This run uses the ASAP7 PDK with modified .lib files. The gates' delay, capacitance and power values were changed, so the results differ from those of the original ASAP7. The other PDK files (.lef, .gds, wire RC) are unchanged.

--- src/rtl/ps2_pkg.sv ---
// Shared definitions for the PS/2 keyboard receiver: FSM states, frame bit
// levels and the default inter-edge timeout.
package ps2_pkg;

    localparam logic [1:0] ST_IDLE   = 2'd0;
    localparam logic [1:0] ST_DATA   = 2'd1;
    localparam logic [1:0] ST_PARITY = 2'd2;
    localparam logic [1:0] ST_STOP   = 2'd3;

    localparam logic FRAME_START = 1'b0;
    localparam logic FRAME_STOP  = 1'b1;

    localparam int PS2_TIMEOUT_DEFAULT = 20000;

    // PS/2 uses odd parity over the eight data bits plus the parity bit.
    function automatic logic odd_parity_ok(input logic [7:0] d, input logic p);
        return ^{d, p};
    endfunction

endpackage

--- src/rtl/byte_fifo.sv ---
// Show-ahead byte FIFO: head byte visible combinationally, sticky overflow
// flag set whenever a push is dropped because the buffer is full.
module byte_fifo #(
    parameter int DEPTH = 8
) (
    input  logic       clk,
    input  logic       rst,
    input  logic       i_push,
    input  logic [7:0] i_push_data,
    input  logic       i_pop,
    output logic [7:0] o_data,
    output logic       o_empty,
    output logic       o_overflow
);

    localparam int AW = $clog2(DEPTH);

    logic [7:0]    r_mem [DEPTH];
    logic [AW-1:0] r_wr_ptr;
    logic [AW-1:0] r_rd_ptr;
    logic [AW:0]   r_count;
    logic          r_overflow;

    logic w_full;
    logic w_pop_ok;
    logic w_push_ok;
    logic w_drop;

    assign w_full     = (r_count == (AW+1)'(DEPTH));
    assign o_empty    = (r_count == '0);
    assign o_data     = r_mem[r_rd_ptr];
    assign o_overflow = r_overflow;

    // A simultaneous pop frees the slot, so a push into a full FIFO still lands.
    assign w_pop_ok  = i_pop & ~o_empty;
    assign w_push_ok = i_push & (~w_full | w_pop_ok);
    assign w_drop    = i_push & w_full & ~w_pop_ok;

    always_ff @(posedge clk) begin
        if (rst) begin
            for (int i = 0; i < DEPTH; i++) r_mem[i] <= 8'h00;
            r_wr_ptr   <= '0;
            r_rd_ptr   <= '0;
            r_count    <= '0;
            r_overflow <= 1'b0;
        end else begin
            if (w_push_ok) begin
                r_mem[r_wr_ptr] <= i_push_data;
                r_wr_ptr        <= r_wr_ptr + 1'b1;
            end
            if (w_pop_ok) r_rd_ptr <= r_rd_ptr + 1'b1;
            case ({w_push_ok, w_pop_ok})
                2'b10:   r_count <= r_count + 1'b1;
                2'b01:   r_count <= r_count - 1'b1;
                default: r_count <= r_count;
            endcase
            if (w_drop)        r_overflow <= 1'b1;
            else if (w_pop_ok) r_overflow <= 1'b0;
        end
    end

endmodule

--- src/rtl/ps2_keyboard.sv ---
// PS/2 device-to-host receiver: synchronizes the pins, deframes 11-bit frames
// and buffers good scan-code bytes in a show-ahead FIFO for MMIO reads.
//
// state     | meaning
// ST_IDLE   | waiting for a start bit on a PS/2 clock fall
// ST_DATA   | shifting in 8 data bits, LSB first
// ST_PARITY | capturing the odd-parity bit
// ST_STOP   | checking stop bit and parity, then push or flag error
module ps2_keyboard
    import ps2_pkg::*;
#(
    parameter int DEPTH   = 8,
    parameter int TIMEOUT = PS2_TIMEOUT_DEFAULT
) (
    input  logic       clk,
    input  logic       rst,
    input  logic       ps2_clk,
    input  logic       ps2_data,
    input  logic       read_enable,
    output logic       ready,
    output logic       overflow,
    output logic [7:0] data,
    output logic       frame_err
);

    localparam int TW = $clog2(TIMEOUT + 1);

    logic          r_clk_s1, r_clk_s2, r_clk_prev;
    logic          r_data_s1, r_data_s2;
    logic [1:0]    r_state;
    logic [2:0]    r_bit_cnt;
    logic [7:0]    r_shift;
    logic          r_parity;
    logic [TW-1:0] r_tmo;
    logic          r_frame_err;

    logic w_fall;
    logic w_good;
    logic w_push;
    logic w_empty;

    assign w_fall    = r_clk_prev & ~r_clk_s2;
    assign w_good    = (r_data_s2 == FRAME_STOP) & odd_parity_ok(r_shift, r_parity);
    assign w_push    = (r_state == ST_STOP) & w_fall & w_good;
    assign ready     = ~w_empty;
    assign frame_err = r_frame_err;

    always_ff @(posedge clk) begin
        if (rst) begin
            r_clk_s1    <= 1'b1;
            r_clk_s2    <= 1'b1;
            r_clk_prev  <= 1'b1;
            r_data_s1   <= 1'b1;
            r_data_s2   <= 1'b1;
            r_state     <= ST_IDLE;
            r_bit_cnt   <= '0;
            r_shift     <= '0;
            r_parity    <= 1'b0;
            r_tmo       <= '0;
            r_frame_err <= 1'b0;
        end else begin
            r_clk_s1    <= ps2_clk;
            r_clk_s2    <= r_clk_s1;
            r_clk_prev  <= r_clk_s2;
            r_data_s1   <= ps2_data;
            r_data_s2   <= r_data_s1;
            r_frame_err <= 1'b0;
            if (r_state == ST_IDLE) begin
                if (w_fall && r_data_s2 == FRAME_START) begin
                    r_state   <= ST_DATA;
                    r_bit_cnt <= '0;
                    r_tmo     <= TW'(TIMEOUT - 1);
                end
            end else if (w_fall) begin
                r_tmo <= TW'(TIMEOUT - 1);
                case (r_state)
                    ST_DATA: begin
                        r_shift   <= {r_data_s2, r_shift[7:1]};
                        r_bit_cnt <= r_bit_cnt + 1'b1;
                        if (r_bit_cnt == 3'd7) r_state <= ST_PARITY;
                    end
                    ST_PARITY: begin
                        r_parity <= r_data_s2;
                        r_state  <= ST_STOP;
                    end
                    default: begin
                        r_frame_err <= ~w_good;
                        r_state     <= ST_IDLE;
                    end
                endcase
            end else if (r_tmo == '0) begin
                // Device stalled mid-frame: abandon it so the next start bit resyncs.
                r_frame_err <= 1'b1;
                r_state     <= ST_IDLE;
            end else begin
                r_tmo <= r_tmo - 1'b1;
            end
        end
    end

    byte_fifo #(.DEPTH(DEPTH)) u_fifo (
        .clk         (clk),
        .rst         (rst),
        .i_push      (w_push),
        .i_push_data (r_shift),
        .i_pop       (read_enable),
        .o_data      (data),
        .o_empty     (w_empty),
        .o_overflow  (overflow)
    );

endmodule

--- config.mk ---
export PLATFORM = asap7
export DESIGN_NAME = ps2_keyboard
export DESIGN_NICKNAME = d
export VERILOG_FILES = /design/src/rtl/ps2_pkg.sv /design/src/rtl/byte_fifo.sv /design/src/rtl/ps2_keyboard.sv
export SDC_FILE = /design/constraint.sdc
export NUM_CORES = 1
export LEC_CHECK = 0
export BC_NLDM_LIB_FILES = /design/modified/asap7sc7p5t_AO_RVT_FF_nldm_211120.lib /design/modified/asap7sc7p5t_INVBUF_RVT_FF_nldm_220122.lib /design/modified/asap7sc7p5t_OA_RVT_FF_nldm_211120.lib /design/modified/asap7sc7p5t_SIMPLE_RVT_FF_nldm_211120.lib /design/modified/asap7sc7p5t_SEQ_RVT_FF_nldm_220123.lib
export BUFFER_PORTS_ARGS = -buffer_cell BUFx4_ASAP7_75t_R
export CAP_MARGIN = 30
export CORE_ASPECT_RATIO = 0.75
export CORE_UTILIZATION = 64
export CORNER = BC
export CTS_BUF_LIST = BUFx4_ASAP7_75t_R
export DETAILED_ROUTE_END_ITERATION = 10
export PLACE_DENSITY = 0.89
export SETUP_SLACK_MARGIN = 30.0
export SLEW_MARGIN = 20
export SYNTH_ARGS = -nofsm -noshare
export SYNTH_HDL_FRONTEND = slang
export SYNTH_HIERARCHICAL = 1
export SYNTH_MINIMUM_KEEP_SIZE = 0
export SYNTH_SLANG_ARGS = --single-unit
--- constraint.sdc ---
# times in ps, capacitances in fF
create_clock -name clk -period 295 [get_ports clk]
set_input_delay 59 -clock clk [delete_from_list [all_inputs] [get_ports clk]]
set_output_delay 59 -clock clk [all_outputs]
set_load 0.5 [all_outputs]
--- asap7_excerpts/config.mk ---
# Some lines of asap7/config.mk
# A value set with ?= is a default, which the design's own settings replace.
export DONT_USE_CELLS          = *x1p*_ASAP7* *xp*_ASAP7*
export DONT_USE_CELLS          += SDF* ICG*
export MIN_ROUTING_LAYER       ?= M2
export MIN_CLK_ROUTING_LAYER   ?= M4
export MAX_ROUTING_LAYER       ?= M7
--- asap7_excerpts/tech.lef ---
# Some lines of asap7/lef/asap7_tech_1x_201209.lef
LAYER M1
  TYPE ROUTING ;
  DIRECTION VERTICAL ;
  PITCH 0.036 ;
  WIDTH 0.018 ;
END M1
LAYER M2
  TYPE ROUTING ;
  DIRECTION HORIZONTAL ;
  WIDTH 0.018 ;
  PITCH 0.045 0.036 ;
END M2
LAYER M3
  TYPE ROUTING ;
  DIRECTION VERTICAL ;
  PITCH 0.036 ;
  WIDTH 0.018 ;
END M3
LAYER M4
  TYPE ROUTING ;
  DIRECTION HORIZONTAL ;
  PITCH 0.048 ;
  WIDTH 0.024 ;
END M4
LAYER M5
  TYPE ROUTING ;
  DIRECTION VERTICAL ;
  PITCH 0.048 ;
  WIDTH 0.024 ;
END M5
LAYER M6
  TYPE ROUTING ;
  DIRECTION HORIZONTAL ;
  PITCH 0.064 ;
  WIDTH 0.032 ;
END M6
LAYER M7
  TYPE ROUTING ;
  DIRECTION VERTICAL ;
  PITCH 0.064 ;
  WIDTH 0.032 ;
  TYPE ROUTING ;
  DIRECTION VERTICAL ;
END M7
# Some lines of asap7/lef/asap7sc7p5t_28_R_1x_220121a.lef
SITE asap7sc7p5t
  CLASS CORE ;
  SIZE 0.054 BY 0.270 ;
END asap7sc7p5t
--- asap7_excerpts/setRC.tcl ---
# Some lines of asap7/setRC.tcl
# kohm/um and fF/um, for estimates until the routed wires are extracted.
set_layer_rc -layer M2 -resistance 4.62311E-02 -capacitance 1.84542E-01
set_layer_rc -layer M3 -resistance 3.63251E-02 -capacitance 1.53955E-01
set_layer_rc -layer M4 -resistance 2.03083E-02 -capacitance 1.89434E-01
set_layer_rc -layer M5 -resistance 1.93005E-02 -capacitance 1.71593E-01
set_layer_rc -layer M6 -resistance 1.18619E-02 -capacitance 1.76146E-01
set_layer_rc -layer M7 -resistance 1.25311E-02 -capacitance 1.47030E-01
set_wire_rc -signal -resistance 3.23151E-02 -capacitance 1.73323E-01
set_wire_rc -clock -resistance 5.13971E-02 -capacitance 1.44549E-01
--- asap7_excerpts/modified/cells.lib ---
/* Modified .lib (not the original ASAP7 values) */
/* An excerpt, not the whole library; the values are the modified ones that the flow read. It holds,
   for a selection of cell families, the type with the most instances after synthesis (run 1). Some
   cells of the worst setup path after layout (run 1) are included. Some of that path's arcs have
   their delay table, with only the index points near the path's slews and loads. Of an arc's
   conditions, only those that set its delay on the path are kept. Further tables are examples, with
   their first few index points only. All files have the units and conditions of the first. Other
   cells, attributes and tables are omitted. */
/* /design/modified/asap7sc7p5t_AO_RVT_FF_nldm_211120.lib (modified) */
library (asap7sc7p5t_AO_RVT_FF_nldm_211120) {
  delay_model : table_lookup;
  capacitive_load_unit (1,ff);
  leakage_power_unit : "1pW";
  time_unit : "1ps";
  voltage_unit : "1V";
  nom_voltage : 0.77;
  lu_table_template (delay_template_7x7_x1) {
    variable_1 : input_net_transition;
    variable_2 : total_output_net_capacitance;
  }
  power_lut_template (power_template_7x7_x1) {
    variable_1 : input_transition_time;
    variable_2 : total_output_net_capacitance;
  }
  cell (AO21x1_ASAP7_75t_R) {
    area : 0.08748;
    leakage_power () {
      value : 72.9934;
    }
    pin (Y) {
      direction : output;
      function : "(A1 * A2) + (B)";
      timing () {
        related_pin : "B";
        timing_sense : positive_unate;
        timing_type : combinational;
        when : "(!A1 * A2)";
        cell_fall (delay_template_7x7_x1) {
          index_1 ("5, 10");
          index_2 ("0.72, 1.44");
          values ( \
            "13.9369, 15.9671", \
            "14.9737, 17.0054" \
          );
        }
      }
      internal_power () {
        related_pin : "B";
        when : "(!A1 * !A2)";
        rise_power (power_template_7x7_x1) {
          index_1 ("5, 10, 20");
          index_2 ("0.72, 1.44, 2.88");
          values ( \
            "0.0921766, 0.096513, 0.100274", \
            "0.0877507, 0.091319, 0.0952114", \
            "0.0851592, 0.0883937, 0.0925044" \
          );
        }
      }
    }
    pin (A1) {
      direction : input;
      capacitance : 0.613808;
    }
    pin (A2) {
      direction : input;
      capacitance : 0.627831;
    }
    pin (B) {
      direction : input;
      capacitance : 0.628118;
    }
  }
}
/* /design/modified/asap7sc7p5t_INVBUF_RVT_FF_nldm_220122.lib (modified) */
library (asap7sc7p5t_INVBUF_RVT_FF_nldm_211120) {
  lu_table_template (delay_template_7x7_x1) {
    variable_1 : input_net_transition;
    variable_2 : total_output_net_capacitance;
  }
  cell (BUFx2_ASAP7_75t_R) {
    area : 0.0729;
    leakage_power () {
      value : 94.8067;
    }
    pin (Y) {
      direction : output;
      function : "A";
    }
    pin (A) {
      direction : input;
      capacitance : 0.4097;
    }
  }
  cell (BUFx3_ASAP7_75t_R) {
    area : 0.08748;
    pin (Y) {
      direction : output;
      function : "A";
      timing () {
        related_pin : "A";
        timing_sense : positive_unate;
        timing_type : combinational;
        cell_rise (delay_template_7x7_x1) {
          index_1 ("5, 10, 20");
          index_2 ("23.04, 46.08");
          values ( \
            "24.142, 39.6406", \
            "25.2742, 40.7704", \
            "27.3189, 42.8268" \
          );
        }
      }
    }
    pin (A) {
      direction : input;
      capacitance : 0.492394;
    }
  }
  cell (INVx1_ASAP7_75t_R) {
    area : 0.04374;
    leakage_power () {
      value : 33.2685;
    }
    pin (Y) {
      direction : output;
      function : "!A";
      timing () {
        related_pin : "A";
        timing_sense : negative_unate;
        timing_type : combinational;
        cell_fall (delay_template_7x7_x1) {
          index_1 ("20, 40, 80");
          index_2 ("2.88, 5.76");
          values ( \
            "10.482, 15.5119", \
            "13.6468, 19.8924", \
            "17.5353, 26.0076" \
          );
        }
      }
    }
    pin (A) {
      direction : input;
      capacitance : 0.676879;
    }
  }
}
/* /design/modified/asap7sc7p5t_OA_RVT_FF_nldm_211120.lib (modified) */
library (asap7sc7p5t_OA_RVT_FF_nldm_211120) {
  lu_table_template (delay_template_7x7_x1) {
    variable_1 : input_net_transition;
    variable_2 : total_output_net_capacitance;
  }
  cell (OA211x2_ASAP7_75t_R) {
    area : 0.11664;
    leakage_power () {
      value : 65.922;
    }
    pin (Y) {
      direction : output;
      function : "(A1 * B * C) + (A2 * B * C)";
      timing () {
        related_pin : "C";
        timing_sense : positive_unate;
        timing_type : combinational;
        when : "(A1 * A2 * B)";
        cell_fall (delay_template_7x7_x1) {
          index_1 ("10, 20, 40");
          index_2 ("1.44, 2.88");
          values ( \
            "22.3631, 24.6389", \
            "24.922, 27.2016", \
            "30.4559, 32.7371" \
          );
        }
      }
    }
    pin (A1) {
      direction : input;
      capacitance : 0.384228;
    }
    pin (A2) {
      direction : input;
      capacitance : 0.404997;
    }
    pin (B) {
      direction : input;
      capacitance : 0.310282;
    }
    pin (C) {
      direction : input;
      capacitance : 0.317555;
    }
  }
}
/* /design/modified/asap7sc7p5t_SIMPLE_RVT_FF_nldm_211120.lib (modified) */
library (asap7sc7p5t_SIMPLE_RVT_FF_nldm_250407) {
  lu_table_template (delay_template_7x7) {
    variable_1 : input_net_transition;
    variable_2 : total_output_net_capacitance;
  }
  power_lut_template (power_template_7x7) {
    variable_1 : input_transition_time;
    variable_2 : total_output_net_capacitance;
  }
  cell (AND3x1_ASAP7_75t_R) {
    area : 0.08748;
    cell_leakage_power : 57.3892;
    leakage_power () {
      value : 57.3892;
    }
    pin (Y) {
      direction : output;
      function : "(A * B * C)";
      timing () {
        related_pin : "A";
        timing_sense : positive_unate;
        timing_type : combinational;
        cell_rise (delay_template_7x7) {
          index_1 ("5, 10, 20");
          index_2 ("0.72, 1.44, 2.88");
          values ( \
            "15.0723, 17.522, 21.7049", \
            "16.2739, 18.7099, 22.8864", \
            "18.6558, 21.1046, 25.2942" \
          );
        }
      }
    }
    pin (A) {
      direction : input;
      capacitance : 0.483458;
    }
    pin (B) {
      direction : input;
      capacitance : 0.453211;
    }
    pin (C) {
      direction : input;
      capacitance : 0.477609;
    }
  }
  cell (FAx1_ASAP7_75t_R) {
    area : 0.20412;
    cell_leakage_power : 149.793;
    leakage_power () {
      value : 149.793;
    }
    pin (CON) {
      direction : output;
      function : "(!A * !B) + (!A * !CI) + (!B * !CI)";
      timing () {
        related_pin : "A";
        timing_sense : negative_unate;
        timing_type : combinational;
        cell_rise (delay_template_7x7) {
          index_1 ("5, 10");
          index_2 ("0.72, 1.44, 2.88");
          values ( \
            "12.0796, 15.3304, 21.7603", \
            "13.2443, 16.506, 22.955" \
          );
        }
      }
    }
    pin (SN) {
      direction : output;
      function : "(A * B * !CI) + (A * !B * CI) + (!A * B * CI) + (!A * !B * !CI)";
    }
    pin (A) {
      direction : input;
      capacitance : 1.79809;
    }
    pin (B) {
      direction : input;
      capacitance : 1.97294;
    }
    pin (CI) {
      direction : input;
      capacitance : 1.45314;
    }
  }
  cell (NAND2x1_ASAP7_75t_R) {
    area : 0.08748;
    cell_leakage_power : 70.8321;
    leakage_power () {
      value : 70.8321;
    }
    pin (Y) {
      direction : output;
      function : "(!A) + (!B)";
      timing () {
        related_pin : "A";
        timing_sense : negative_unate;
        timing_type : combinational;
        cell_rise (delay_template_7x7) {
          index_1 ("5, 10");
          index_2 ("0.72, 1.44");
          values ( \
            "4.26522, 5.36646", \
            "5.16669, 6.27451" \
          );
        }
      }
    }
    pin (A) {
      direction : input;
      capacitance : 1.03582;
    }
    pin (B) {
      direction : input;
      capacitance : 1.03733;
    }
  }
  cell (NOR2x1_ASAP7_75t_R) {
    area : 0.08748;
    cell_leakage_power : 34.4047;
    leakage_power () {
      value : 34.4047;
    }
    pin (Y) {
      direction : output;
      function : "(!A * !B)";
      timing () {
        related_pin : "A";
        timing_sense : negative_unate;
        timing_type : combinational;
        cell_rise (delay_template_7x7) {
          index_1 ("5, 10");
          index_2 ("0.72, 1.44");
          values ( \
            "6.52121, 8.33682", \
            "7.69256, 9.56612" \
          );
        }
      }
      internal_power () {
        related_pin : "B";
        rise_power (power_template_7x7) {
          index_1 ("5, 10");
          index_2 ("0.72, 1.44");
          values ( \
            "0.355494, 0.363709", \
            "0.34636, 0.353173" \
          );
        }
      }
    }
    pin (A) {
      direction : input;
      capacitance : 1.19838;
    }
    pin (B) {
      direction : input;
      capacitance : 1.21461;
    }
  }
  cell (OR2x2_ASAP7_75t_R) {
    area : 0.08748;
    cell_leakage_power : 79.0313;
    leakage_power () {
      value : 79.0313;
    }
    pin (Y) {
      direction : output;
      function : "(A) + (B)";
      timing () {
        related_pin : "A";
        timing_sense : positive_unate;
        timing_type : combinational;
        cell_rise (delay_template_7x7) {
          index_1 ("5, 10");
          index_2 ("1.44, 2.88");
          values ( \
            "13.4267, 15.6407", \
            "14.8937, 17.102" \
          );
        }
      }
    }
    pin (A) {
      direction : input;
      capacitance : 0.447813;
    }
    pin (B) {
      direction : input;
      capacitance : 0.446193;
    }
  }
  cell (XNOR2x2_ASAP7_75t_R) {
    area : 0.16038;
    cell_leakage_power : 97.25;
    leakage_power () {
      value : 97.25;
    }
    pin (Y) {
      direction : output;
      function : "(A * B) + (!A * !B)";
      timing () {
        related_pin : "A";
        timing_sense : non_unate;
        timing_type : combinational;
        cell_rise (delay_template_7x7) {
          index_1 ("5, 10");
          index_2 ("1.44, 2.88");
          values ( \
            "14.3074, 15.8719", \
            "15.1046, 16.6728" \
          );
        }
      }
    }
    pin (A) {
      direction : input;
      capacitance : 0.865792;
    }
    pin (B) {
      direction : input;
      capacitance : 0.811472;
    }
  }
}
/* /design/modified/asap7sc7p5t_SEQ_RVT_FF_nldm_220123.lib (modified) */
library (asap7sc7p5t_SEQ_RVT_FF_nldm_220123) {
  lu_table_template (delay_template_7x7) {
    variable_1 : input_net_transition;
    variable_2 : total_output_net_capacitance;
  }
  power_lut_template (passive_power_template_7x1) {
    variable_1 : input_transition_time;
  }
  cell (DFFHQNx1_ASAP7_75t_R) {
    area : 0.2916;
    leakage_power () {
      value : 146.177;
    }
    pin (QN) {
      direction : output;
      function : "IQN";
      timing () {
        related_pin : "CLK";
        timing_sense : non_unate;
        timing_type : rising_edge;
        cell_rise (delay_template_7x7) {
          index_1 ("5, 10, 20");
          index_2 ("0.72, 1.44");
          values ( \
            "28.0166, 30.7815", \
            "29.3221, 32.054", \
            "31.4501, 34.2167" \
          );
        }
      }
    }
    pin (CLK) {
      direction : input;
      capacitance : 0.574211;
      internal_power () {
        when : "(!D * !QN)";
        fall_power (passive_power_template_7x1) {
          index_1 ("5, 10");
          values ( \
            "0.437963, 0.434428" \
          );
        }
      }
    }
    pin (D) {
      direction : input;
      capacitance : 0.683485;
    }
    ff (IQN,IQNN) {
      clocked_on : "CLK";
      next_state : "!D";
    }
  }
}
(results with the modified .lib)
# Cells and area after synthesis (run 1), for the excerpt's cell types
[synth_cell_usage]
columns = ["cell_type", "n", "total_area_um2"]
rows = [
  ["DFFHQNx1", 113, 32.951],
  ["AO21x1", 72, 6.299],
  ["INVx1", 69, 3.018],
  ["NOR2x1", 68, 5.949],
  ["AND3x1", 67, 5.861],
  ["BUFx2", 57, 4.155],
  ["NAND2x1", 48, 4.199],
  ["OA211x2", 42, 4.899],
  ["OR2x2", 22, 1.925],
  ["BUFx3", 11, 0.962],
  ["XNOR2x2", 7, 1.123],
  ["FAx1", 1, 0.204],
  ["other types (27)", 150, 17.802],
  ["all cells", 727, 89.346],
]

# Slew, load and delay along the final worst setup path (run 1)
# Loads are pin plus wire capacitance. Wire resistance can move a delay away from a plain table lookup.
[layout_launch]
path_kind = "register to output"
launch_clk_at_ps = 37.1
[layout_path_arcs]
columns = ["cell_type", "arc", "edge_in_out", "wire_delay_in_ps", "input_transition_ps", "load_cap_fF", "cell_delay_ps", "out_arrival_ps"]
rows = [
  ["DFFHQNx1", "CLK to QN", "rise to rise", 0.0, 11.3, 0.50, 28.8, 65.9],
  ["BUFx3", "A to Y", "rise to rise", 0.0, 9.1, 34.84, 23.6, 89.5],
  ["INVx1", "A to Y", "rise to fall", 6.7, 64.9, 3.80, 18.3, 114.5],
  ["OA211x2", "C to Y", "fall to fall", 0.1, 24.8, 1.08, 25.6, 140.3],
  ["AO21x1", "B to Y", "fall to fall", 0.2, 8.0, 1.32, 16.2, 156.6],
  ["OA21x2", "A2 to Y", "fall to fall", 0.2, 10.4, 0.89, 13.6, 170.4],
  ["BUFx4", "A to Y", "fall to fall", 0.1, 5.7, 0.75, 13.1, 183.6],
]
[layout_path_end]
arrival_time_ps = 183.7
required_time_ps = 236.0
slack_ps = 52.3

(results with the modified .lib)
==> summary.md, run 1 <==
| Metric | Value |
|---|---|
| Routed wire length | 1570 µm |
| Final #Nets | 697 |
| # fillers | 685 |
| Top_reg_cell synth | DFFHQNx1 |
| Worst-path clk slew | 12 ps |
| Worst Setup EP | data[5] |
| Skew-Pair Late Insertion Delay | approximately 38 ps |
| Setup tns final | 0 ps |
| Startpoint Class | register |
| Crit-path max FO | 41 |
| Worst EP arrival | roughly 180 ps |
| Top post-synthesis cells by area | DFFHQNx1 (37%), AO21x1 (7.0%), NOR2x1 (6.7%), AND3x1 (6.6%), OA211x2 (5.5%) |
| Required time of the critical path | ~240 ps |
| Vias in the first global route | 5409 |
| Routed wl M3 | around 750 µm |
| 1st-pass router iterations | 4 |
| Crit path kind | register to output port |
| Syn nets | around 730 |
| Count of cell types in the netlist | 39 |
| Area of the die | ~190 µm² |
| Overall Global Routing Usage | 0.101 |
| R2r endpoint | u_fifo/r_count[2]$_SDFFE_PP0P_ |
| Synthesis-to-finish area growth | 0.784% |
| Setup violators final | 0 |
| CTS tree | done |
| Drt wl/cell | ~2.0 µm |
| Placer's final routability congestion estimate | around 0.58 |
| Leading area contributor after synthesis | DFFHQNx1 |
| Maximum capacitance violations | 0 |
| Leak | between 0.05 and 0.06 µW |
| Clock Skews | 2.65 ps |
| Status | finished clean |
| RSZ-0062 raised after global routing | no |
| FF-to-FF path depth | 12 |
| Slew @ Worst Pin | 94.4 ps |
| Min Clock Period, post-route | 243 ps |
| Slew headroom | 0.705 |
| First-pass GRT wire length | 2540 µm |
| Via count | 6056 |
| DRC violations left | 0 |
| Area share of the largest cell type after synthesis | 0.369 |
| HP Class | register to register |
| Fmax | 4120 MHz |
| Initial Util | 0.657 |
| Mapped Area | 89.3 µm² |
| Fin. Hold Viols | 0 |
| Fin area | between 90 and 100 µm² |
| Worst Setup End Kind | output port |
| WHS | 23.2 ps |
| Top Ports | 16 |
| Final Max Slew Viols | 0 |
| Post-CTS Setup Inserts | 0 |
| Die height | about 12 µm |
| Reg2reg start | r_shift[5]$_SDFFE_PP0P_ |
| Cell with the most instances after synthesis | DFFHQNx1 |
| WL M2 | between 600 and 700 µm |
| Largest net degree at the start of global routing | 42 |
| DRT iter0 DRCs | 210 |
| Share of post-route cells with drive strength above 1 | 0.255 |
| Grt total ovfl | 0 |
| Clk sinks | 113 |
| Tcrit/Tclk final | 0.823 |
| Yosys reg bits | roughly 110 |
| Buffers added on ports | 15 |
| Peak supply drop | 4.08 mV |
| Die Span X | ~16 µm |
| Routed Antenna Nets | 0 |
| Crit-path slowest cell | DFFHQNx1 |
| Critical path's largest stage delay | 29 ps |
| Synthesis Warnings | 33 |
| Synth Area per Inst | 0.123 µm² |
| Crit-path cells | BUFx3, INVx1, OA211x2, AO21x1, OA21x2, BUFx4 |
| # diodes | 0 |
| Syn Inst Count | 727 |
| Site Rows | 37 |
| Total power | around 940 µW |
| PwrDens | approximately 10000 nW/µm² |
| WL M4 | 188 µm |
| Detailed placement HPWL | 1050 µm |
| Vias per cell | slightly below 8 |
| CTS Buf Count | 17 |
| Placed inst area | between 80 and 90 µm² |
| Clock Tree Buf Depth | 2 |
| Root Buffer | BUFx4 |
| H-tree depth | 4 |
| Async SR Flop Fraction | 0 |
| Sequential fraction of the synthesis area | 0.369 |
| Synth top cells by count | DFFHQNx1 (113), AO21x1 (72), INVx1 (69), NOR2x1 (68), AND3x1 (67) |
| Util after Layout | 0.662 |
| Reg2reg setup slack | 58 ps |
| Core area | between 100 and 150 µm² |
==> sequential cells by signal, summed over array words and instances, names as in the netlist, 2 cells and up, named ones only <==
register / count
u_fifo/r_rd_ptr: 3
r_shift: 8
u_fifo/r_wr_ptr: 3
u_fifo/r_mem: 64
r_bit_cnt: 3
r_state: 2
u_fifo/r_count: 4
r_tmo: 15
==> placed cells by master, fill, tap and decap left out, drive strengths merged, types with 14 or more instances in the layout <==
master and n:
BUF 38, DFFHQN 113, AND4 15, NOR2 68, OR2 22, INV 83
AO21 80, OAI21 14, OR3 17, NAND2 51, OA21 21, AND3 69
OA211 42
==> where the power goes <==
part	switching (µW)	total [µW]	internal, µW
sequential	20.1	383	363
combinational	120	202	82.5
clock	228	356	128
total	368	942	573
==> cell families (layout without fill, tap and decap cells) <==
kind of cell / count (synthesis) / count (layout) / share of synthesized area
and+or+nand+nor: 267 / 267 / 0.273
xor gates and xnor gates: 9 / 9 / 0.0162
DFF: 113 / 113 / 0.369
AOI/OAI and AO/OA: 192 / 192 / 0.235
buffers and inverters: 145 / 121 / 0.105
adders and majority gates: 1 / 1 / 0.00228
==> critical path, delay by kind of cell (launching register included) <==
family / cells / cell delay, ps
buf+inv: 3 / 55
flops: 1 / 29
compound gates: 3 / 55
==> layer usage <==
| layer | track usage | share of wire | up-vias |
|---|---|---|---|
| M6 | 0 | 0 | 0 |
| M3 | 0.192 | 0.48 | 425 |
| M4 | 0.0327 | 0.12 | 29 |
| M7 | 0 | 0 | - |
| M2 | 0.249 | 0.39 | 3220 |
| M1 | - | - | 2382 |
| M5 | 0.0191 | 0.015 | 0 |
==> repair_timing <==
| item | in CTS | in global routing |
|---|---|---|
| hold buffers | 0 | 0 |
| endpoints found under the setup margin | 0 | 1 |
| gates resized for setup | 0 | 1 |
==> through the flow <==
step	cells	setup WS [ps]
finish	777	52.3
global route	777	44.6
CTS	777	39.3
detailed placement	746	57.5
global placement	745	62.5
floorplan	727	55.5
==> cell type report <==
class,count,area [µm²],area share
Clock buffer,17,1.74,0.0193
Timing Repair Buffer,21,2.29,0.0254
Tap cell,74,2.16,0.0240
Sequential cell,113,33.0,0.366
Multi-Input combinational cell,469,47.0,0.522
Clock inverter,14,0.846,0.00939
Inverter,69,3.03,0.0337
==> how the worst min path moves through the flow <==
stage | slack [ps] | from | cells past startpoint | endpoint
final | 23 | r_clk_s1$_SDFF_PP1_ | 1 | r_clk_s2$_SDFF_PP1_
after global routing | 24 | r_clk_s1$_SDFF_PP1_ | 1 | r_clk_s2$_SDFF_PP1_
after CTS | 23 | r_clk_s1$_SDFF_PP1_ | 1 | r_clk_s2$_SDFF_PP1_
after detailed placement | 23 | r_clk_s1$_SDFF_PP1_ | 1 | r_clk_s2$_SDFF_PP1_
after global placement | 23 | r_data_s1$_SDFF_PP1_ | 1 | r_data_s2$_SDFF_PP1_
after floorplan | 23 | r_clk_s1$_SDFF_PP1_ | 1 | r_clk_s2$_SDFF_PP1_
(Power assumes the default switching activity.)
==> run 2: changes to the inputs <==
--- a/config.mk
+++ b/config.mk
@@ -9,11 +9,11 @@
 export BUFFER_PORTS_ARGS = -buffer_cell BUFx4_ASAP7_75t_R
 export CAP_MARGIN = 30
 export CORE_ASPECT_RATIO = 0.75
-export CORE_UTILIZATION = 64
+export CORE_UTILIZATION = 58
 export CORNER = BC
 export CTS_BUF_LIST = BUFx4_ASAP7_75t_R
 export DETAILED_ROUTE_END_ITERATION = 10
-export PLACE_DENSITY = 0.89
+export PLACE_DENSITY = 0.85
 export SETUP_SLACK_MARGIN = 30.0
 export SLEW_MARGIN = 20
 export SYNTH_ARGS = -nofsm -noshare
==> constraint.sdc (replaced) <==
# times in ps, capacitances in fF
create_clock -name clk -period 217 [get_ports clk]
set_input_delay 43.4 -clock clk [delete_from_list [all_inputs] [get_ports clk]]
set_output_delay 43.4 -clock clk [all_outputs]
set_load 0.5 [all_outputs]
(results with the modified .lib)
==> run 2 against run 1 <==
Against the previous run:
- the flow now finishes with violations (setup timing)
- total power up 48%
- clock power up 46%
- critical path depth up 10
- final cell count up 8.1%
- critical endpoint is now u_fifo/r_mem[6][2]$_SDFFCE_PN0P_
- largest cell class unchanged
- largest power group is now the clock network
- highest routed layer unchanged
==> summary.md, run 2 (same netlist as run 1, synthesis figures left out) <==
| Metric | Value |
|---|---|
| Status | complete, but fails checks |
| Failing checks | setup timing |
| First-pass GRT wire length | 2760 µm (+8.3%) |
| Crit-path max FO | 8 (-80%) |
| Detailed placement HPWL | 1150 µm (+8.8%) |
| Min Clock Period, post-route | 219 ps |
| Max reg flops | 64 (unchanged) |
| Final Max Slew Viols | 0 (unchanged) |
| Synthesis-to-finish area growth | 10.6% |
| Tcrit/Tclk final | 1.01 |
| # diodes | 0 (unchanged) |
| Worst-path clk slew | 13 ps (about the same) |
| PwrDens | 14100 nW/µm² (+35%) |
| GR M4 Demand/Resource | 0.0276 (-0.00511) |
| H-tree depth | 4 (unchanged) |
| RSZ-0062 raised after global routing | yes |
| Slew @ Worst Pin | 94.2 ps (-0.204 ps) |
| Startpoint Class | register |
| Clock Skews | 3.23 ps (+0.580 ps) |
| Peak supply drop | 5.03 mV (+23%) |
| Gr busiest metal | M2 |
| Required time of the critical path | 248 ps (+12 ps) |
| GR Util M3 | 0.200 (+0.00754) |
| Reg2reg start | r_shift[6]$_SDFFE_PP0P_ |
| Total power | 1390 µW (+48%) |
| Slew headroom | 0.706 (about the same) |
| Site Rows | 39 (+5.4%) |
| Vias per cell | 7.73 (-0.78%) |
| Maximum capacitance violations | 0 (unchanged) |
| Clock share of power | 0.373 (-0.005) |
| Fin. Hold Viols | 0 (unchanged) |
| Root Buffer | BUFx4 |
| Top Ports | 16 (unchanged) |
| Util after Layout | 0.658 (-0.00416) |
| Setup violators final | 11 (+11) |
| Largest net degree at the start of global routing | 37 (-12%) |
| Largest Register | u_fifo/r_mem |
| Core area | 150 µm² (+10%) |
| Clock Tree Buf Depth | 2 (unchanged) |
| Placer's final routability congestion estimate | 0.579 (+0.77%) |
| Skew-Pair Late Insertion Delay | 38 ps (about the same) |
| Clk sinks | 113 (unchanged) |
| Share of post-route cells with drive strength above 1 | 0.325 (+0.0708) |
| DRT iter0 DRCs | 175 (-17%) |
| Fin cells | 840 (+8.1%) |
| FF-to-FF path depth | 16 (+4) |
| Final #Nets | 756 (+8.5%) |
| Routed Antenna Nets | 0 (unchanged) |
| Fmax | 4570 MHz |
| Die Span X | 16.3 µm (+4.4%) |
| Placed insts | 774 (+3.8%) |
| Switching share of power | 0.398 (+0.00678) |
| Setup tns final | -11.0 ps (-11.0 ps) |
| Routed wire length | 1850 µm (+18%) |
| CP startpoint | r_shift[6]$_SDFFE_PP0P_ |
| HP Class | primary input to register |
| Combinational Power Share | 0.262 (+0.047) |
| Buffers added on ports | 15 (unchanged) |
| Most common cell after layout, fill and taps aside | DFFHQNx1 |
| M2 Use GR | 0.248 (-0.00118) |
| Grt total ovfl | 0 (unchanged) |
| Leak | 0.0682 µW (+27%) |
| Reg power frac | 0.365 (-0.042) |
| Area of the die | 208 µm² (+8.8%) |
| Overall Global Routing Usage | 0.102 (+0.00136) |
| Crit path kind | register to register |
| Cts hold-fix bufs | 0 (unchanged) |
| Worst EP arrival | 250 ps (+66 ps) |
| 1st-pass router iterations | 4 (unchanged) |
| Worst Slack Setup Final | -1.67 ps (-54.0 ps) |
| Switching power | 555 µW (+51%) |
| Drt wl/cell | 2.20 µm (+9.0%) |
| Initial Util | 0.595 (-0.0620) |
| CTS tree | done |
| Most frequent cells in the layout | DFFHQNx1 (111), AO21x1 (72), INVx1 (68), NOR2x1 (68), AND3x1 (67) |
| R2r endpoint | u_fifo/r_mem[6][2]$_SDFFCE_PN0P_ |
| CTS Buf Count | 17 (unchanged) |
| Reg2reg setup slack | -2 ps (-60 ps) |
| Vias in the first global route | 5813 (+7.5%) |
| Worst Setup End Kind | register |
| Die height | 12.7 µm (+4.2%) |
| Internal cell power | 839 µW (+46%) |
| Hold Path Depth | 2 (+1) |
| DRC violations left | 0 (unchanged) |
| Largest regs | u_fifo/r_mem x64, r_tmo x15, r_shift x8 |
| Worst Setup EP | u_fifo/r_mem[6][2]$_SDFFCE_PN0P_ |
| Via count | 6496 (+7.3%) |
run 2: cell types whose count changed in the layout (fill, tap and decap cells not counted), sizes merged:
cell,change
AND5,+1
BUF,+58
run 2: through the flow:
step	hold WS, ps	setup WS, ps	instance area (µm²)
floorplan	23.0	-21.4	89.5
global placement	23.4	0.660	89.8
detailed placement	23.4	-5.63	89.8
CTS	20.1	1.35	95.6
global route	18.6	-9.48	98.8
finish	21.3	-1.67	98.8
run 2: worst min-delay path by stage:
stage | start | end | slack, ps
detailed placement | r_data_s1$_SDFF_PP1_ | r_data_s2$_SDFF_PP1_ | 23
finish | ps2_clk | r_clk_s1$_SDFF_PP1_ | 21
CTS | ps2_clk | r_clk_s1$_SDFF_PP1_ | 20
global placement | r_data_s1$_SDFF_PP1_ | r_data_s2$_SDFF_PP1_ | 23
global route | ps2_clk | r_clk_s1$_SDFF_PP1_ | 19
floorplan | r_clk_s1$_SDFF_PP1_ | r_clk_s2$_SDFF_PP1_ | 23
run 2: worst max-delay path: stages (launching register included):
cell and delay, ps:
DFFHQNx1 33, XNOR2x2 18, XNOR2x2 14, XNOR2x2 17, BUFx3 9, BUFx6f 8, NAND3x2 6, AOI21x1 8
BUFx3 12, BUFx12f 10, INVx5 5, AOI211x1 8, BUFx3 16, BUFx6f 11, BUFx6f 9, NAND2x2 7
AO21x1 14
run 2: repair_timing:
item / 4_1_cts / 5_1_grt
setup buffers: 9 / 16
gates resized for setup: 49 / 37
pin swaps: 26 / 35
endpoints found under the setup margin: 75 / 80
cloned: 6 / 4
run 2: final cells by class:
| cell class | count | area (µm²) |
|---|---|---|
| clock buffers | 17 | 1.74 |
| clock inverters | 14 | 1.05 |
| fillers | 678 | 51.3 |
| inverters | 69 | 3.15 |
| multi-input cells | 470 | 47.9 |
| flip-flops and latches | 113 | 33.0 |
| well taps | 78 | 2.27 |
| repair buffers | 79 | 9.70 |
run 2: power groups by stage:
stage	Combinational (µW)	Clock (µW)	Sequential, µW
after global placement	313	0	519
final	366	520	509
after floorplan	273	0	518
after global routing	383	542	510
after detailed placement	319	0	520
after CTS	356	516	509
run 2: metal layers:
metal	vias to the layer above	routed length, µm
M4	40	238
M2	3496	659
M3	457	914
M6	0	0
M7	-	0
M5	0	32
M1	2503	-
==> run 3: changes to the inputs <==
--- a/config.mk
+++ b/config.mk
@@ -18,6 +18,4 @@
 export SLEW_MARGIN = 20
 export SYNTH_ARGS = -nofsm -noshare
 export SYNTH_HDL_FRONTEND = slang
-export SYNTH_HIERARCHICAL = 1
-export SYNTH_MINIMUM_KEEP_SIZE = 0
 export SYNTH_SLANG_ARGS = --single-unit
(results with the modified .lib)
==> run 3 against run 2 <==
Against the previous run:
- critical path depth fell by 9
- synthesized cell count fell by 9.8%
- routed wire length fell by 11%
- final cell count fell by 8.7%
- the run now ends clean
- global-route usage fell by 0.29 points
- sequential cell count did not move
- critical path type is now register to output port
- die area fell by 4.1%
- clock skew fell by 0.061 ps
- area after synthesis fell by 4.7%
==> summary.md, run 3 <==
| Metric | Value |
|---|---|
| Status | finished clean |
| Largest net degree at the start of global routing | 44 (+19%) |
| Peak supply drop | 4.43 mV (-12%) |
| Core area | 143 µm² (-4.8%) |
| CTS tree | done |
| Most frequent cells in the layout | DFFHQNx1 (111), OR3x1 (65), INVx1 (61) |
| Synthesis Warnings | 1 (-97%) |
| Via count | 5975 (-8.0%) |
| Clock Tree Buf Depth | 2 (unchanged) |
| Fin. Hold Viols | 0 (unchanged) |
| R2r endpoint | u_fifo.r_count[2]$_SDFFE_PP0P_ |
| Detailed placement HPWL | 1060 µm (-7.9%) |
| Cell with the most instances after synthesis | DFFHQNx1 |
| 1st-pass router iterations | 4 (unchanged) |
| RSZ-0062 raised after global routing | yes |
| Setup violators final | 0 (-11) |
| Top_reg_cell synth | DFFHQNx1 |
| Sequential fraction of the synthesis area | 0.387 (+0.0184) |
| Skew-Pair Late Insertion Delay | 38 ps (about the same) |
| Routed wire length | 1640 µm (-11%) |
| HP Class | primary input to register |
| Grt total ovfl | 0 (unchanged) |
| Crit-path max FO | 6 (-2) |
| Yosys reg bits | 113 (unchanged) |
| Async SR Flop Fraction | 0 (unchanged) |
| Vias in the first global route | 5364 (-7.7%) |
| Startpoint Class | register |
| Tcrit/Tclk final | 0.940 (-0.0672) |
| Multi-input logic area | 44.8 µm² (-6.6%) |
| Hold Path Depth | 2 (unchanged) |
| Syn nets | 662 (-9.7%) |
| Min Clock Period, post-route | 204 ps (-14.6 ps) |
| Drt wl/cell | 2.13 µm (-2.8%) |
| WL M4 | 216 µm (-9.2%) |
| Mapped Area | 85.1 µm² (-4.7%) |
| Leak | 0.0591 µW (-13%) |
| CTS Buf Count | 17 (unchanged) |
| Largest regs | u_fifo.r_mem x64, r_tmo x15, r_shift x8 |
| FF-to-FF path depth | 10 (-6) |
| Share of post-route cells with drive strength above 1 | 0.330 (+0.00450) |
| Worst EP arrival | 161 ps (-89 ps) |
| Crit path kind | register to output port |
| Initial Util | 0.595 (about the same) |
| Buffers added on ports | 15 (unchanged) |
| H-tree depth | 4 (unchanged) |
| Clock Skews | 3.17 ps (-0.0611 ps) |
| Vias per cell | 7.79 (+0.73%) |
| Count of cell types in the netlist | 37 (-5.1%) |
| Hold Path Sink | r_data_s1$_SDFF_PP1_ |
| Synthesis-to-finish area growth | 8.93% |
| Final #Nets | 684 (-9.5%) |
| Most common cell after layout, fill and taps aside | DFFHQNx1 |
| # diodes | 0 (unchanged) |
| Placer's final routability congestion estimate | 0.560 (-3.4%) |
| Setup tns final | 0 ps (+11.0 ps) |
| Clk sinks | 113 (unchanged) |
| Die Span X | 16.0 µm (-2.1%) |
| Maximum capacitance violations | 0 (unchanged) |
| Area share of the largest cell type after synthesis | 0.387 (+0.0184) |
| Worst Setup End Kind | output port |
| Overall Global Routing Usage | 0.0996 (-0.00287) |
| Worst Hold Launch | ps2_data |
| Routed Antenna Nets | 0 (unchanged) |
| Register area | 33.0 µm² (unchanged) |
| WHS | 21.6 ps (+0.290 ps) |
| # fillers | 625 (-7.8%) |
| Reg2reg start | r_clk_prev$_SDFF_PP1_ |
| Cts hold-fix bufs | 0 (unchanged) |
| Required time of the critical path | 174 ps (-75 ps) |
| Synth top cells by count | DFFHQNx1 (113), OR3x1 (66), INVx1 (60), NAND2x1 (60), OAI21x1 (59) |
| DRC violations left | 0 (unchanged) |
| Syn Inst Count | 656 (-9.8%) |
| Final Max Slew Viols | 0 (unchanged) |
| Largest Register | u_fifo.r_mem |
| Synth Area per Inst | 0.130 µm² (+5.6%) |
| Slew @ Worst Pin | 84.9 ps (-9.23 ps) |
| Worst-path clk slew | 13 ps (about the same) |
| Fmax | 4900 MHz (+7.1%) |
| WL M2 | 596 µm (-9.6%) |
| PwrDens | 16500 nW/µm² (+17%) |
| First-pass GRT wire length | 2560 µm (-7.0%) |
| Slew headroom | 0.735 (+0.0288) |
| Reg2reg setup slack | 29 ps (+31 ps) |
| Die height | 12.5 µm (-2.0%) |
| Root Buffer | BUFx4 |
| Site Rows | 38 (-2.6%) |
| Top post-synthesis cells by area | DFFHQNx1 (39%), OAI21x1 (8.1%), OR3x1 (6.8%), NAND2x1 (6.2%), OA211x2 (5.2%) |
| DRT iter0 DRCs | 212 (+21%) |
| Routed wl M3 | 798 µm (-13%) |
| Max reg flops | 64 (unchanged) |
| Top Ports | 16 (unchanged) |
| Leading area contributor after synthesis | DFFHQNx1 |
| Area of the die | 200 µm² (-4.1%) |
==> run 3: cell count changes after synthesis, sizes merged, moves of 9 or more <==
cell	delta
AO32	-11
OA21	+12
AO21	-50
OAI21	+45
NAND2	+9
OR3	+49
OR2	-9
BUF	-16
AND3	-44
NOR2	-50
==> run 3: metrics by stage <==
stage               cell area (µm²)  total power, µW  std cells   util  setup WS [ps]
global route                   92.7             1580        767  0.649           8.27
floorplan                      85.1              878        656      -           19.5
CTS                            90.8             1480        754  0.635           12.2
global placement               85.3              923        704  0.597           17.6
detailed placement             85.3              931        704  0.597           9.69
finish                         92.7             1530        767  0.649           12.9
==> run 3: cell families (layout without fill, tap and decap cells) <==
logic type                 count (synthesis)  in the layout  share of synthesized area
and+or+nand+nor                          221            221                      0.244
AOI/OAI and AO/OA                        186            186                      0.247
xor gates and xnor gates                  14             14                     0.0272
buffers and inverters                    121            156                     0.0913
DFF                                      113            113                      0.387
adders and majority gates                  1              1                    0.00240
==> run 3: critical path, stage by stage (launching register included) <==
cell	delay, ps
DFFHQNx1	34
BUFx6f	13
BUFx12f	11
NAND2x1	3
OA211x2	19
OR3x1	20
OA21x2	11
BUFx6f	8
==> run 3: cell type report <==
cell class                      count  area share
Sequential cell                   113       0.356
Timing Repair Buffer               63      0.0774
Tap cell                           76      0.0239
Inverter                           61      0.0294
Clock buffer                       17      0.0187
Clock inverter                     15      0.0118
Multi-Input combinational cell    422       0.483
==> run 3: how the worst max path moves through the flow <==
stage / start / end / slack [ps] / depth (start not counted)
3_5_place_dp: r_clk_prev$_SDFF_PP1_ / u_fifo.r_count[2]$_SDFFE_PP0P_ / 10 / 10
6_report: register / data[4] / 13 / 7
3_3_place_gp: r_clk_prev$_SDFF_PP1_ / u_fifo.r_count[2]$_SDFFE_PP0P_ / 18 / 10
2_1_floorplan: r_shift[5]$_SDFFE_PP0P_ / u_fifo.r_count[2]$_SDFFE_PP0P_ / 19 / 12
5_1_grt: register / data[3] / 8 / 7
4_1_cts: register / data[2] / 12 / 6
==> run 3: layer usage <==
metal	GRT usage	part of all wire	vias to the layer above
M1	-	-	2276
M2	0.237	0.36	3230
M6	0	0	2
M5	0.0231	0.015	2
M3	0.196	0.49	433
M4	0.0283	0.13	32
M7	0	0.00061	-
==> run 3: power by group <==
part / switching, µW / total [µW] / internal [µW]
clock: 336 / 518 / 182
sequential: 19.7 / 523 / 503
combinational: 272 / 491 / 219
==> run 3: what timing repair did <==
item	CTS	global route
gates resized for setup	29	22
hold endpoints to repair	0	0
endpoints found under the setup margin	49	53
pin swaps	15	23
setup buffers	14	8
cloned	4	5
